===== config.mk =====
export PLATFORM = asap7
export DESIGN_NAME = pc_unit
export DESIGN_NICKNAME = d
export VERILOG_FILES = /design/src/rtl/pc_unit.sv
export SDC_FILE = /design/constraint.sdc
export NUM_CORES = 1
export LEC_CHECK = 0
export BUFFER_PORTS_ARGS = -buffer_cell BUFx2_ASAP7_75t_R
export CAP_MARGIN = 15
export CORE_MARGIN = 1.5
export CORE_UTILIZATION = 28
export CORNER = BC
export CTS_CLUSTER_DIAMETER = 30
export CTS_CLUSTER_SIZE = 12
export DETAILED_ROUTE_END_ITERATION = 8
export SYNTH_ARGS = -nofsm -noshare
export SYNTH_HDL_FRONTEND = slang
export SYNTH_SLANG_ARGS = --single-unit

===== constraint.sdc =====
# times in ps, capacitances in fF
create_clock -name clk -period 895 [get_ports clk]
set_input_delay 268.5 -clock clk [delete_from_list [all_inputs] [get_ports clk]]
set_output_delay 268.5 -clock clk [all_outputs]
set_load 1 [all_outputs]

===== src/rtl/pc_unit.sv =====
// rtl/pc_unit.sv - RV32I fetch program counter with prioritised redirects and a circular return-address stack
module pc_unit #(
  parameter int              XLEN         = 32,
  parameter logic [XLEN-1:0] RESET_VECTOR = '0,
  parameter int              STEP         = 4,
  parameter int              ALIGN_BITS   = 2,
  parameter int              RAS_DEPTH    = 4
) (
  input  logic                           clk,
  input  logic                           reset,
  input  logic                           stall,
  input  logic                           trap_en,
  input  logic [XLEN-1:0]                trap_vec,
  input  logic                           jmp_en,
  input  logic                           branch_en,
  input  logic [XLEN-1:0]                jmp,
  input  logic                           call_en,
  input  logic                           ret_en,
  output logic [XLEN-1:0]                pc,
  output logic [XLEN-1:0]                pc_next,
  output logic                           redirected,
  output logic                           misalign,
  output logic [XLEN-1:0]                misalign_addr,
  output logic                           ras_underflow,
  output logic [$clog2(RAS_DEPTH):0]     ras_count
);

  localparam int              PW         = $clog2(RAS_DEPTH);
  localparam int              CW         = PW + 1;
  localparam logic [XLEN-1:0] STEP_V     = XLEN'(STEP);
  localparam logic [XLEN-1:0] ALIGN_MASK = XLEN'((64'd1 << ALIGN_BITS) - 64'd1);
  localparam logic [CW-1:0]   CNT_FULL   = CW'(RAS_DEPTH);

  logic [XLEN-1:0] ras_mem [RAS_DEPTH];
  logic [PW-1:0]   ras_ptr;
  logic [PW-1:0]   top_idx;
  logic [PW-1:0]   ras_waddr;
  logic [XLEN-1:0] ras_top;
  logic            ras_empty;
  logic            ras_ok;
  logic            push;
  logic            pop;
  logic            replace;
  logic            underflow_d;
  logic            jmp_req;
  logic            jmp_bad;
  logic [XLEN-1:0] pc_d;
  logic            redirect_d;
  logic            misalign_d;

  assign pc_next   = pc + STEP_V;
  assign ras_empty = (ras_count == '0);
  // ras_ptr is the next free slot, so the newest entry sits one below it
  assign top_idx   = ras_ptr - PW'(1);
  assign ras_top   = ras_mem[top_idx];
  assign jmp_req   = jmp_en | branch_en;
  assign jmp_bad   = (jmp & ALIGN_MASK) != '0;

  assign ras_ok      = ~trap_en & ~stall;
  assign replace     = ras_ok & call_en & ret_en & ~ras_empty;
  assign push        = ras_ok & call_en & ~replace;
  assign pop         = ras_ok & ret_en & ~call_en & ~ras_empty;
  assign underflow_d = ras_ok & ret_en & ras_empty;
  assign ras_waddr   = replace ? top_idx : ras_ptr;

  always_comb begin
    pc_d       = pc;
    redirect_d = 1'b0;
    misalign_d = 1'b0;
    if (trap_en) begin
      pc_d       = trap_vec;
      redirect_d = 1'b1;
    end else if (jmp_req) begin
      if (jmp_bad) begin
        misalign_d = 1'b1;
      end else begin
        pc_d       = jmp;
        redirect_d = 1'b1;
      end
    end else if (ret_en && !stall) begin
      if (!ras_empty) begin
        pc_d       = ras_top;
        redirect_d = 1'b1;
      end else begin
        pc_d = pc_next;
      end
    end else if (!stall) begin
      pc_d = pc_next;
    end
  end

  always_ff @(posedge clk or posedge reset) begin
    if (reset) begin
      pc            <= RESET_VECTOR;
      redirected    <= 1'b0;
      misalign      <= 1'b0;
      misalign_addr <= '0;
      ras_underflow <= 1'b0;
      ras_count     <= '0;
      ras_ptr       <= '0;
    end else begin
      pc            <= pc_d;
      redirected    <= redirect_d;
      misalign      <= misalign_d;
      ras_underflow <= underflow_d;
      if (misalign_d) begin
        misalign_addr <= jmp;
      end
      if (push) begin
        ras_ptr <= ras_ptr + PW'(1);
        if (ras_count != CNT_FULL) begin
          ras_count <= ras_count + CW'(1);
        end
      end else if (pop) begin
        ras_ptr   <= ras_ptr - PW'(1);
        ras_count <= ras_count - CW'(1);
      end
    end
  end

  // Stack contents carry no reset; ras_count alone defines validity
  always_ff @(posedge clk) begin
    if (push || replace) begin
      ras_mem[ras_waddr] <= pc_next;
    end
  end

endmodule


==> qor.log, run 1 <==
INFO  grt            grt_max_degree=127
INFO  floorplan      initial_utilization=0.284
INFO  synthesis      synth-seq-cells=200
INFO  sta            final.period_utilization=0.690
INFO  clocking       clock-sinks=200
INFO  floorplan      placement_rows=87
INFO  sta            finalMaxSlewViolations=0
INFO  floorplan      die_width=26.8um
INFO  clocking       ctsResizeCount=0
INFO  outcome        outcome=completed
INFO  grt            grt_pass1_wl=6240um
INFO  synthesis      syn_area=158squm
INFO  synthesis      synth_seq_area_share=0.408
INFO  layout         final_area=180squm
INFO  synthesis      synthDistinctLibCells=43
INFO  synthesis      synth_area_leader_cell=DFFHQNx1_ASAP7_75t_R
INFO  power_and_ir_drop leakage=103nW
INFO  layout         final-instance-count-excl-fill=1564
INFO  critical_path  cp-start-kind=flip-flop
INFO  sta            worst_slew_margin_rel=0.249
INFO  power_and_ir_drop pwr-share-seq=0.393
INFO  clocking       cts_inserted_buffers=17
INFO  layout         antenna-diode-count=0
INFO  critical_path  timing.critical_path.required=627ps
INFO  sta            final_sum_of_negative_setup_slack=0ps
INFO  synthesis      syn_area_per_cell=0.133squm
INFO  detailed_routing drt_first_pass_iters=4
INFO  clocking       clockBufferDepth=2
INFO  power_and_ir_drop switching_share=0.328
INFO  synthesis      yosys-top-cells-count=INVx1_ASAP7_75t_R (138), NAND2x1_ASAP7_75t_R (136), DFFHQNx1_ASAP7_75t_R (128)
INFO  sta            min_period=618ps
INFO  floorplan      design.die.area=718squm
INFO  detailed_routing antenna_nets_post_route=0
INFO  layout         layout-area-overhead-vs-synth=13.6%
INFO  critical_path  timing.critical_path.buf_inv=1
INFO  detailed_routing via_per_inst=7.66
INFO  sta            hold_viol=0
INFO  sta            timing.clock.skew=7.83ps
INFO  synthesis      synth_warnings=1
INFO  detailed_routing wirelength=4340um
INFO  clocking       worst_setup_hold_path_clk_slew=11ps
INFO  placement      placedCellCount=1532
INFO  placement      port-buffer-count=173
INFO  critical_path  critical_path.max_stage_delay=64ps
INFO  placement      gpl.final_weighted_congestion=0.582
INFO  power_and_ir_drop combinationalPowerShare=0.404
INFO  clocking       worst_skew_pair.late_latency=64ps
INFO  floorplan      io_pins=174
INFO  clocking       cts_hold_buffers=0
INFO  min_path       hp-class=flip-flop to flip-flop
INFO  detailed_routing route.detailed.drc=0
INFO  power_and_ir_drop pwr-share-clk=0.203
INFO  critical_path  crit_slowest_cell=DFFASRHQNx1_ASAP7_75t_R
INFO  synthesis      postSynth.asyncResetShare=0.360
INFO  detailed_routing drt_iter0_drc=249
INFO  detailed_routing detailroute.via_count=12000
INFO  floorplan      chipHeight=26.8um
INFO  clocking       cts_root_buffer=BUFx8_ASAP7_75t_R
INFO  power_and_ir_drop power-per-cell-area=9080nW/um^2
INFO  placement      postPlaceCellArea=173squm
INFO  synthesis      synth_ff_type=DFFHQNx1_ASAP7_75t_R
INFO  layout         nets=1450
INFO  critical_path  critical_path_endpoint_category=output port
INFO  grt            grt_util_all_layers=0.0711
INFO  clocking       post_cts.repair.setup_buffers=0
INFO  power_and_ir_drop net-switching-power=0.536mW
INFO  sta            tightestPinTransition=240ps
INFO  sta            rsz0062_at_grt=no
INFO  sta            max_freq=1.62GHz
INFO  layout         drive_gt1_frac=0.418
INFO  detailed_routing wire_per_inst=2.77um
INFO  layout         final.fill_count=2574
INFO  grt            global_route.overflow_total=0
INFO  critical_path  timing.critical_path.max_delay_family=simple AND/OR/NAND/NOR gates
INFO  power_and_ir_drop cell_internal_pwr=1.10mW
INFO  critical_path  worstPathMaxFanout=15
INFO  layout         final_design_utilization=0.322
INFO  synthesis      synth.top_cell.area_share=0.236
INFO  power_and_ir_drop max-vdd-ir-drop=2.47mV
INFO  clocking       cts_tree=built
INFO  synthesis      syn-instance-count=1195
INFO  grt            first_global_vias=10300
INFO  run            drv.max_cap_violation_count=0
INFO  synthesis      post-synth-top-count-cell=INVx1_ASAP7_75t_R
INFO  clocking       ctsHtreeMaxLevel=4
INFO  synthesis      yosys-top-cells-area=DFFHQNx1_ASAP7_75t_R (24%), DFFASRHQNx1_ASAP7_75t_R (17%), OA21x2_ASAP7_75t_R (8.0%)
INFO  floorplan      fp.coreArea=558squm
INFO  critical_path  worstPathArrival=349ps
INFO  sta            finalSetupViolations=0
INFO  placement      post-dp-hpwl=3020um
INFO  critical_path  path_cells=OR5x1 > OR3x2 > OR3x1 > XNOR2x2 > BUFx2
INFO  critical_path  path_class=flip-flop to output port
-- power groups by stage --
stage          Clock (mW)  Combinational, mW  Sequential, mW
6_report            0.331              0.660           0.642
5_1_grt             0.345              0.692           0.649
4_1_cts             0.335              0.662           0.643
3_5_place_dp            0              0.658           0.652
3_3_place_gp            0              0.655           0.651
2_1_floorplan           0              0.568           0.641
-- per-layer routing --
layer	share of wire	vias to the layer above	routed length, um	GRT usage
M3	0.43	766	1850	0.127
M2	0.41	6761	1770	0.171
M6	0	0	0	0
M4	0.12	105	536	0.0294
M7	0	-	0	0
M5	0.041	0	179	0.0225
M1	-	4342	-	-
-- metrics by stage --
step	worst slack, ps	hold slack (ps)	power (mW)
6_report	277	41.5	1.63
3_3_place_gp	267	40.2	1.31
2_1_floorplan	401	39.0	1.21
3_5_place_dp	260	40.4	1.31
4_1_cts	274	41.0	1.64
5_1_grt	263	42.3	1.69
-- kinds of logic (layout without fill, tap and decap cells) --
group           after synthesis  in the layout  synth area share
fa+ha+maj                     1              1           0.00129
xor+xnor                     27             27            0.0274
buf+inv                     228            352            0.0809
compound gates              380            380             0.276
flops                       200            200             0.408
simple gates                358            358             0.206
other cells                   1             72          0.000276
-- path summary, 6_finish.rpt --
check,startpoint,end,slack [ps],cells after the start
setup reg to reg,ras_ptr[0],ras_mem[0][31],548,6
hold / removal,ras_mem[2][31],ras_mem[2][31],41,1
min in group asynchronous,reset,misalign_addr[28],224,2
max in group asynchronous,reset,ras_ptr[0],570,3
setup / recovery,pc[2],pc_next[27],277,5
hold reg to reg,ras_mem[2][31],ras_mem[2][31],41,1
-- state kept, by name, indices dropped and copies added (netlist names) --
register	count
ras_mem	128
misalign_addr	32
redirected	1
pc	32
misalign	1
ras_underflow	1
ras_count	3
ras_ptr	2
-- final cells by class --
type,instances,area [sq um],share of cell area
tie cells,72,3.15,0.0175
inverters,139,6.11,0.0339
clock buffers,22,5.76,0.0320
well taps,174,5.07,0.0282
repair buffers,181,13.4,0.0743
multi-input cells,766,81.0,0.450
clock inverters,10,0.889,0.00494
flip-flops and latches,200,64.6,0.359
-- cell usage in the layout, fill, tap and decap left out, drive strengths merged, types with 10 or more instances in the layout --
cell type	count
OR3	23
OR2	43
AO21	82
DFFASRHQN	72
INV	149
NAND2	136
XNOR2	25
OA21	124
BUF	203
DFFHQN	128
AND3	18
AOI22	10
OA211	75
AO22	16
OR4	16
OR5	10
OAI21	20
NOR2	17
AND4	12
TIEHI	72
AND2	72
No activity file was read; power rests on OpenSTA's default activity.
==> inputs of run 2 (changes only) <==
- clock period: 895 -> 590 ps (I/O delays scaled with it)
==> qor.log, run 2 (synthesis gave the netlist of run 1 again) <==
INFO  sta            rsz0062_at_grt=no
INFO  grt            grt_max_degree=127
INFO  power_and_ir_drop net-switching-power=0.805mW
INFO  clocking       worst_setup_hold_path_clk_slew=11ps
INFO  min_path       worstHoldStart=ras_mem[2][31]
INFO  sta            finalSetupViolations=0
INFO  critical_path  timing.critical_path.required=413ps
INFO  critical_path  critical_path_endpoint_category=output port
INFO  power_and_ir_drop pwr-share-seq=0.390
INFO  sta            final_sum_of_negative_setup_slack=0ps
INFO  power_and_ir_drop max-vdd-ir-drop=4.22mV
INFO  floorplan      fp.coreArea=558squm
INFO  layout         mostFrequentLayoutCell=BUFx2_ASAP7_75t_R
INFO  min_path       worstHoldPathCells=1
INFO  clocking       cts_inserted_buffers=17
INFO  detailed_routing wire_per_inst=2.76um
INFO  detailed_routing route.detailed.drc=0
INFO  detailed_routing detailroute.via_count=11800
INFO  power_and_ir_drop switching_share=0.322
INFO  critical_path  path_cells=OR5x1 > OR3x2 > OR3x1 > XNOR2x2 > BUFx2
INFO  clocking       cts_root_buffer=BUFx8_ASAP7_75t_R
INFO  grt            global_route.overflow_total=0
INFO  outcome        outcome=completed
INFO  clocking       clock-sinks=200
INFO  layout         nets=1456
INFO  clocking       clockBufferDepth=2
INFO  critical_path  worst_r2r_startpoint=ras_ptr[0]
INFO  sta            final.period_utilization=0.881
INFO  floorplan      design.die.area=718squm
INFO  critical_path  worstPathMaxFanout=15
INFO  sta            finalMaxSlewViolations=0
INFO  detailed_routing antenna_nets_post_route=0
INFO  layout         max_flop_register=ras_mem
INFO  clocking       ctsResizeCount=0
INFO  sta            hold_viol=0
INFO  critical_path  cp-start-kind=flip-flop
INFO  layout         mostFrequentLayoutCells=BUFx2_ASAP7_75t_R (175), INVx1_ASAP7_75t_R (138), NAND2x1_ASAP7_75t_R (136)
INFO  placement      port-buffer-count=173
INFO  sta            tightestPinTransition=222ps
INFO  floorplan      placement_rows=87
INFO  critical_path  worstPathArrival=343ps
INFO  power_and_ir_drop power-per-cell-area=13800nW/um^2
INFO  critical_path  crit_slowest_cell=DFFASRHQNx1_ASAP7_75t_R
INFO  detailed_routing drt_iter0_drc=277
INFO  clocking       post_cts.repair.setup_buffers=0
INFO  sta            timing.clock.skew=6.00ps
INFO  power_and_ir_drop leakage=104nW
INFO  critical_path  critical_path.max_stage_delay=62ps
INFO  layout         drive_gt1_frac=0.420
INFO  detailed_routing via_per_inst=7.53
INFO  layout         layout_top_registers=ras_mem: 128 flops, misalign_addr: 32 flops, pc: 32 flops
INFO  clocking       cts_tree=built
INFO  grt            grt_pass1_wl=6280um
INFO  floorplan      io_pins=174
INFO  power_and_ir_drop pwr-share-clk=0.210
INFO  critical_path  setup.worst_path.start=pc[2]
INFO  clocking       worst_skew_pair.late_latency=63ps
INFO  critical_path  r2r_cells=4
INFO  placement      gpl.final_weighted_congestion=0.574
INFO  run            drv.max_cap_violation_count=0
INFO  layout         antenna-diode-count=0
INFO  sta            max_freq=1.92GHz
INFO  min_path       hp-class=flip-flop to flip-flop
INFO  critical_path  path_class=flip-flop to output port
INFO  floorplan      chipHeight=26.8um
INFO  clocking       ctsHtreeMaxLevel=4
INFO  layout         largest_reg_flops=128
INFO  placement      post-dp-hpwl=3110um
INFO  detailed_routing drt_first_pass_iters=4
INFO  power_and_ir_drop total_power=2.50mW
INFO  sta            worst_slew_margin_rel=0.307
INFO  power_and_ir_drop cell_internal_pwr=1.69mW
INFO  grt            grt_util_all_layers=0.0715
INFO  detailed_routing wirelength=4330um
INFO  grt            first_global_vias=10300
INFO  power_and_ir_drop combinationalPowerShare=0.400
INFO  layout         layout-area-overhead-vs-synth=14.2%
INFO  floorplan      die_width=26.8um
INFO  floorplan      initial_utilization=0.284
INFO  sta            min_period=520ps
INFO  clocking       cts_hold_buffers=0
run 2: critical path, delay by kind of cell (launching register included):
family                    cells  cell delay, ps
and+or+nand+nor               3             159
DFF                           1              62
xor gates and xnor gates      1              34
buffers and inverters         1              18
run 2: final timing paths:
check                      slack, ps                to
max                               70       pc_next[27]
min                               41    ras_mem[2][31]
max reg2reg                      285    ras_mem[1][18]
min reg2reg                       41    ras_mem[2][31]
max in group asynchronous        340             pc[1]
min in group asynchronous        156  misalign_addr[0]
run 2: final cells by class:
cell class	count	area (sq um)
repair buffers	187	14.0
flip-flops and latches	200	64.6
inverters	139	6.11
clock inverters	7	0.525
tie cells	72	3.15
clock buffers	25	6.50
fillers	2564	377
multi-input cells	766	81.0
well taps	174	5.07
run 2: layer usage:
layer,vias to the layer above,share of wire,track usage,wire length (um)
M1,4353,-,-,-
M2,6641,0.41,0.179,1780
M3,740,0.42,0.123,1830
M4,95,0.12,0.0275,531
M5,0,0.042,0.0233,181
M6,0,0,0,0
M7,-,0,0,0
run 2: metrics by stage:
stage          instance area (sq um)  setup slack, ps  hold slack (ps)   util  cells
2_1_floorplan                    162              187             39.0      -   1266
3_3_place_gp                     174              139             40.5  0.312   1538
3_5_place_dp                     174              134             40.7  0.312   1538
4_1_cts                          181             68.2             41.0  0.324   1570
5_1_grt                          181             58.2             42.8  0.324   1570
6_report                         181             70.1             41.1  0.324   1570
run 2: power by group through the flow:
stage               Clock (mW)  Combinational (mW)  Sequential [mW]
global placement             0               0.994            0.988
floorplan                    0               0.862            0.972
CTS                      0.532                1.00            0.976
detailed placement           0               0.998            0.989
global route             0.545                1.05            0.985
finish                   0.525               0.999            0.975
==> inputs of run 3 (changes only) <==
- ABC_AREA: unset -> 1
==> qor.log, run 3 <==
INFO  synthesis      postSynth.asyncResetShare=0.360
INFO  grt            global_route.overflow_total=0
INFO  layout         layout_top_registers=ras_mem: 128 flops, misalign_addr: 32 flops, pc: 32 flops
INFO  layout         largest_reg_flops=128
INFO  floorplan      initial_utilization=0.282
INFO  grt            grt_util_all_layers=0.0709
INFO  critical_path  worstPathMaxFanout=9
INFO  synthesis      post-synth-top-count-cell=NAND2x1_ASAP7_75t_R
INFO  sta            layout_setup_ws=73.2ps
INFO  grt            first_global_vias=11200
INFO  sta            timing.clock.skew=6.21ps
INFO  synthesis      yosys-top-cells-area=DFFHQNx1_ASAP7_75t_R (22%), DFFASRHQNx1_ASAP7_75t_R (16%), NAND2x1_ASAP7_75t_R (16%)
INFO  layout         nets=1664
INFO  critical_path  timing.critical_path.max_delay_family=simple AND/OR/NAND/NOR gates
INFO  detailed_routing antenna_nets_post_route=0
INFO  critical_path  timing.critical_path.required=413ps
INFO  sta            hold_viol=0
INFO  synthesis      synthDistinctLibCells=32
INFO  critical_path  timing.critical_path.buf_inv=2
INFO  floorplan      fp.coreArea=606squm
INFO  layout         layout-area-overhead-vs-synth=14.6%
INFO  sta            finalMaxSlewViolations=0
INFO  detailed_routing drt_first_pass_iters=4
INFO  placement      post-dp-hpwl=3300um
INFO  synthesis      synth.top_cell.area_share=0.218
INFO  clocking       post_cts.repair.setup_buffers=0
INFO  sta            finalSetupViolations=0
INFO  detailed_routing m3RoutedLength=2130um
INFO  placement      port-buffer-count=173
INFO  critical_path  r2r_cells=8
INFO  critical_path  cp-start-kind=flip-flop
INFO  critical_path  path_cells=NOR2x1 > NAND2x1 > NOR2x1 > NAND2x1 > NOR2x1 > NAND2x1 > NAND2x1 > INVx1 > BUFx2
INFO  detailed_routing wirelength=4550um
INFO  synthesis      syn-instance-count=1385
INFO  placement      placedCellCount=1754
INFO  power_and_ir_drop leakage=107nW
INFO  synthesis      synth_warnings=1
INFO  critical_path  worstPathArrival=340ps
INFO  sta            rsz0062_at_grt=no
INFO  min_path       hp-class=flip-flop to flip-flop
INFO  layout         antenna-diode-count=0
INFO  placement      place_worst_setup_slack=134ps
INFO  sta            max_freq=1.93GHz
INFO  floorplan      io_pins=174
INFO  power_and_ir_drop max-vdd-ir-drop=4.08mV
INFO  clocking       worst_skew_pair.late_latency=62ps
INFO  layout         mostFrequentLayoutCell=NAND2x1_ASAP7_75t_R
INFO  critical_path  path_class=flip-flop to output port
INFO  clocking       ctsHtreeMaxLevel=4
INFO  sta            min_period=517ps
INFO  detailed_routing m4WireLength=464um
INFO  clocking       cts_hold_buffers=0
INFO  detailed_routing route.detailed.drc=0
INFO  synthesis      synth_seq_area_share=0.377
INFO  clocking       cts_root_buffer=BUFx8_ASAP7_75t_R
INFO  sta            tightestPinTransition=177ps
INFO  critical_path  crit_slowest_cell=DFFASRHQNx1_ASAP7_75t_R
INFO  min_path       worstHoldStart=ras_mem[3][28]
INFO  clocking       cts_tree=built
INFO  floorplan      design.die.area=769squm
INFO  floorplan      die_width=27.7um
INFO  grt            grt_pass1_wl=6690um
INFO  synthesis      syn_area_per_cell=0.124squm
INFO  synthesis      synth_area_leader_cell=DFFHQNx1_ASAP7_75t_R
INFO  floorplan      placement_rows=91
INFO  clocking       cts_inserted_buffers=17
INFO  synthesis      synth-seq-cells=200
INFO  grt            grt_max_degree=52
INFO  detailed_routing via_per_inst=6.85
INFO  layout         final-instance-count-excl-fill=1786
INFO  detailed_routing wl_m2=1750um
INFO  placement      gpl.final_weighted_congestion=0.601
INFO  synthesis      synth_ff_type=DFFHQNx1_ASAP7_75t_R
INFO  clocking       ctsResizeCount=0
INFO  critical_path  critical_path_endpoint_category=output port
INFO  sta            final.period_utilization=0.876
INFO  layout         max_flop_register=ras_mem
INFO  min_path       hold_ep=ras_mem[3][28]
INFO  clocking       worst_setup_hold_path_clk_slew=13ps
INFO  synthesis      syn_area=171squm
INFO  synthesis      yosys-top-cells-count=NAND2x1_ASAP7_75t_R (307), INVx1_ASAP7_75t_R (229), DFFHQNx1_ASAP7_75t_R (128)
INFO  critical_path  worst_r2r_startpoint=ras_ptr[1]
INFO  detailed_routing detailroute.via_count=12200
INFO  floorplan      chipHeight=27.7um
INFO  clocking       clock-sinks=200
INFO  run            drv.max_cap_violation_count=0
INFO  min_path       worstHoldPathCells=3
INFO  detailed_routing wire_per_inst=2.55um
INFO  clocking       clockBufferDepth=2
INFO  critical_path  rrSetupSlack=212ps
INFO  layout         drive_gt1_frac=0.222
INFO  critical_path  critical_path.max_stage_delay=69ps
INFO  critical_path  regToRegEndpoint=ras_mem[1][4]
INFO  outcome        outcome=completed
INFO  critical_path  most_frequent_cell_on_critical_path=NAND2x1_ASAP7_75t_R
INFO  sta            worst_slew_margin_rel=0.446
INFO  power_and_ir_drop power-per-cell-area=13100nW/um^2
INFO  sta            final_sum_of_negative_setup_slack=0ps
INFO  detailed_routing drt_iter0_drc=175
INFO  layout         mostFrequentLayoutCells=NAND2x1_ASAP7_75t_R (307), INVx1_ASAP7_75t_R (228), BUFx2_ASAP7_75t_R (174)
-- run 3: routing by layer --
metal,GRT usage,part of all wire,vias up
M1,-,-,4675
M2,0.164,0.38,6787
M3,0.138,0.47,660
M4,0.0217,0.10,120
M5,0.0233,0.046,0
M6,0,0,0
M7,0,0,-
-- run 3: cell families (layout without fill, tap and decap cells) --
| group | after synthesis | count (layout) | synth area share |
|---|---|---|---|
| AOI/OAI and AO/OA | 354 | 354 | 0.243 |
| xor gates and xnor gates | 21 | 21 | 0.0197 |
| adders and majority gates | 1 | 1 | 0.00119 |
| buffers and inverters | 308 | 456 | 0.0948 |
| DFF | 200 | 200 | 0.377 |
| other | 1 | 72 | 0.000256 |
| and+or+nand+nor | 500 | 500 | 0.264 |
-- run 3: tightest hold or removal path, delay by kind of cell (launching register included) --
| kind | cells | cell delay [ps] |
|---|---|---|
| DFF | 1 | 34 |
| AOI/OAI and AO/OA | 2 | 11 |
| buffers and inverters | 1 | 8 |
-- run 3: area by class of cell --
cell class                      count  area, sq um
Clock buffer                       24         6.74
Clock inverter                      8         1.52
Multi-Input combinational cell    876         90.3
Tap cell                          182         5.31
Timing Repair Buffer              189         14.2
Sequential cell                   200         64.6
Tie cell                           72         3.15
Fill cell                        2839          410
Inverter                          235         10.4
-- run 3: per-stage QoR --
step	power (mW)	cell area [sq um]	utilization	hold WS, ps
final	2.58	196	0.324	41.5
after global routing	2.67	196	0.324	42.5
after detailed placement	2.03	188	0.310	41.1
after CTS	2.59	196	0.324	41.4
after global placement	2.02	188	0.310	40.9
after floorplan	1.84	174	-	39.9
-- run 3: how the worst max path moves through the flow --
stage	end	from	cells past startpoint	slack [ps]
6_report	pc_next[28]	pc[2]	9	73
5_1_grt	pc_next[28]	pc[2]	9	60
4_1_cts	pc_next[31]	pc[2]	9	73
3_5_place_dp	ras_mem[1][2]	stall	10	134
3_3_place_gp	ras_mem[1][2]	trap_en	10	139
2_1_floorplan	pc_next[28]	pc[2]	9	203
-- run 3: report_power, final --
part           internal, mW  total, mW  switching, mW
logic                 0.426       1.09          0.660
registers             0.823      0.929          0.106
clock network         0.337      0.563          0.227
total                  1.59       2.58          0.993
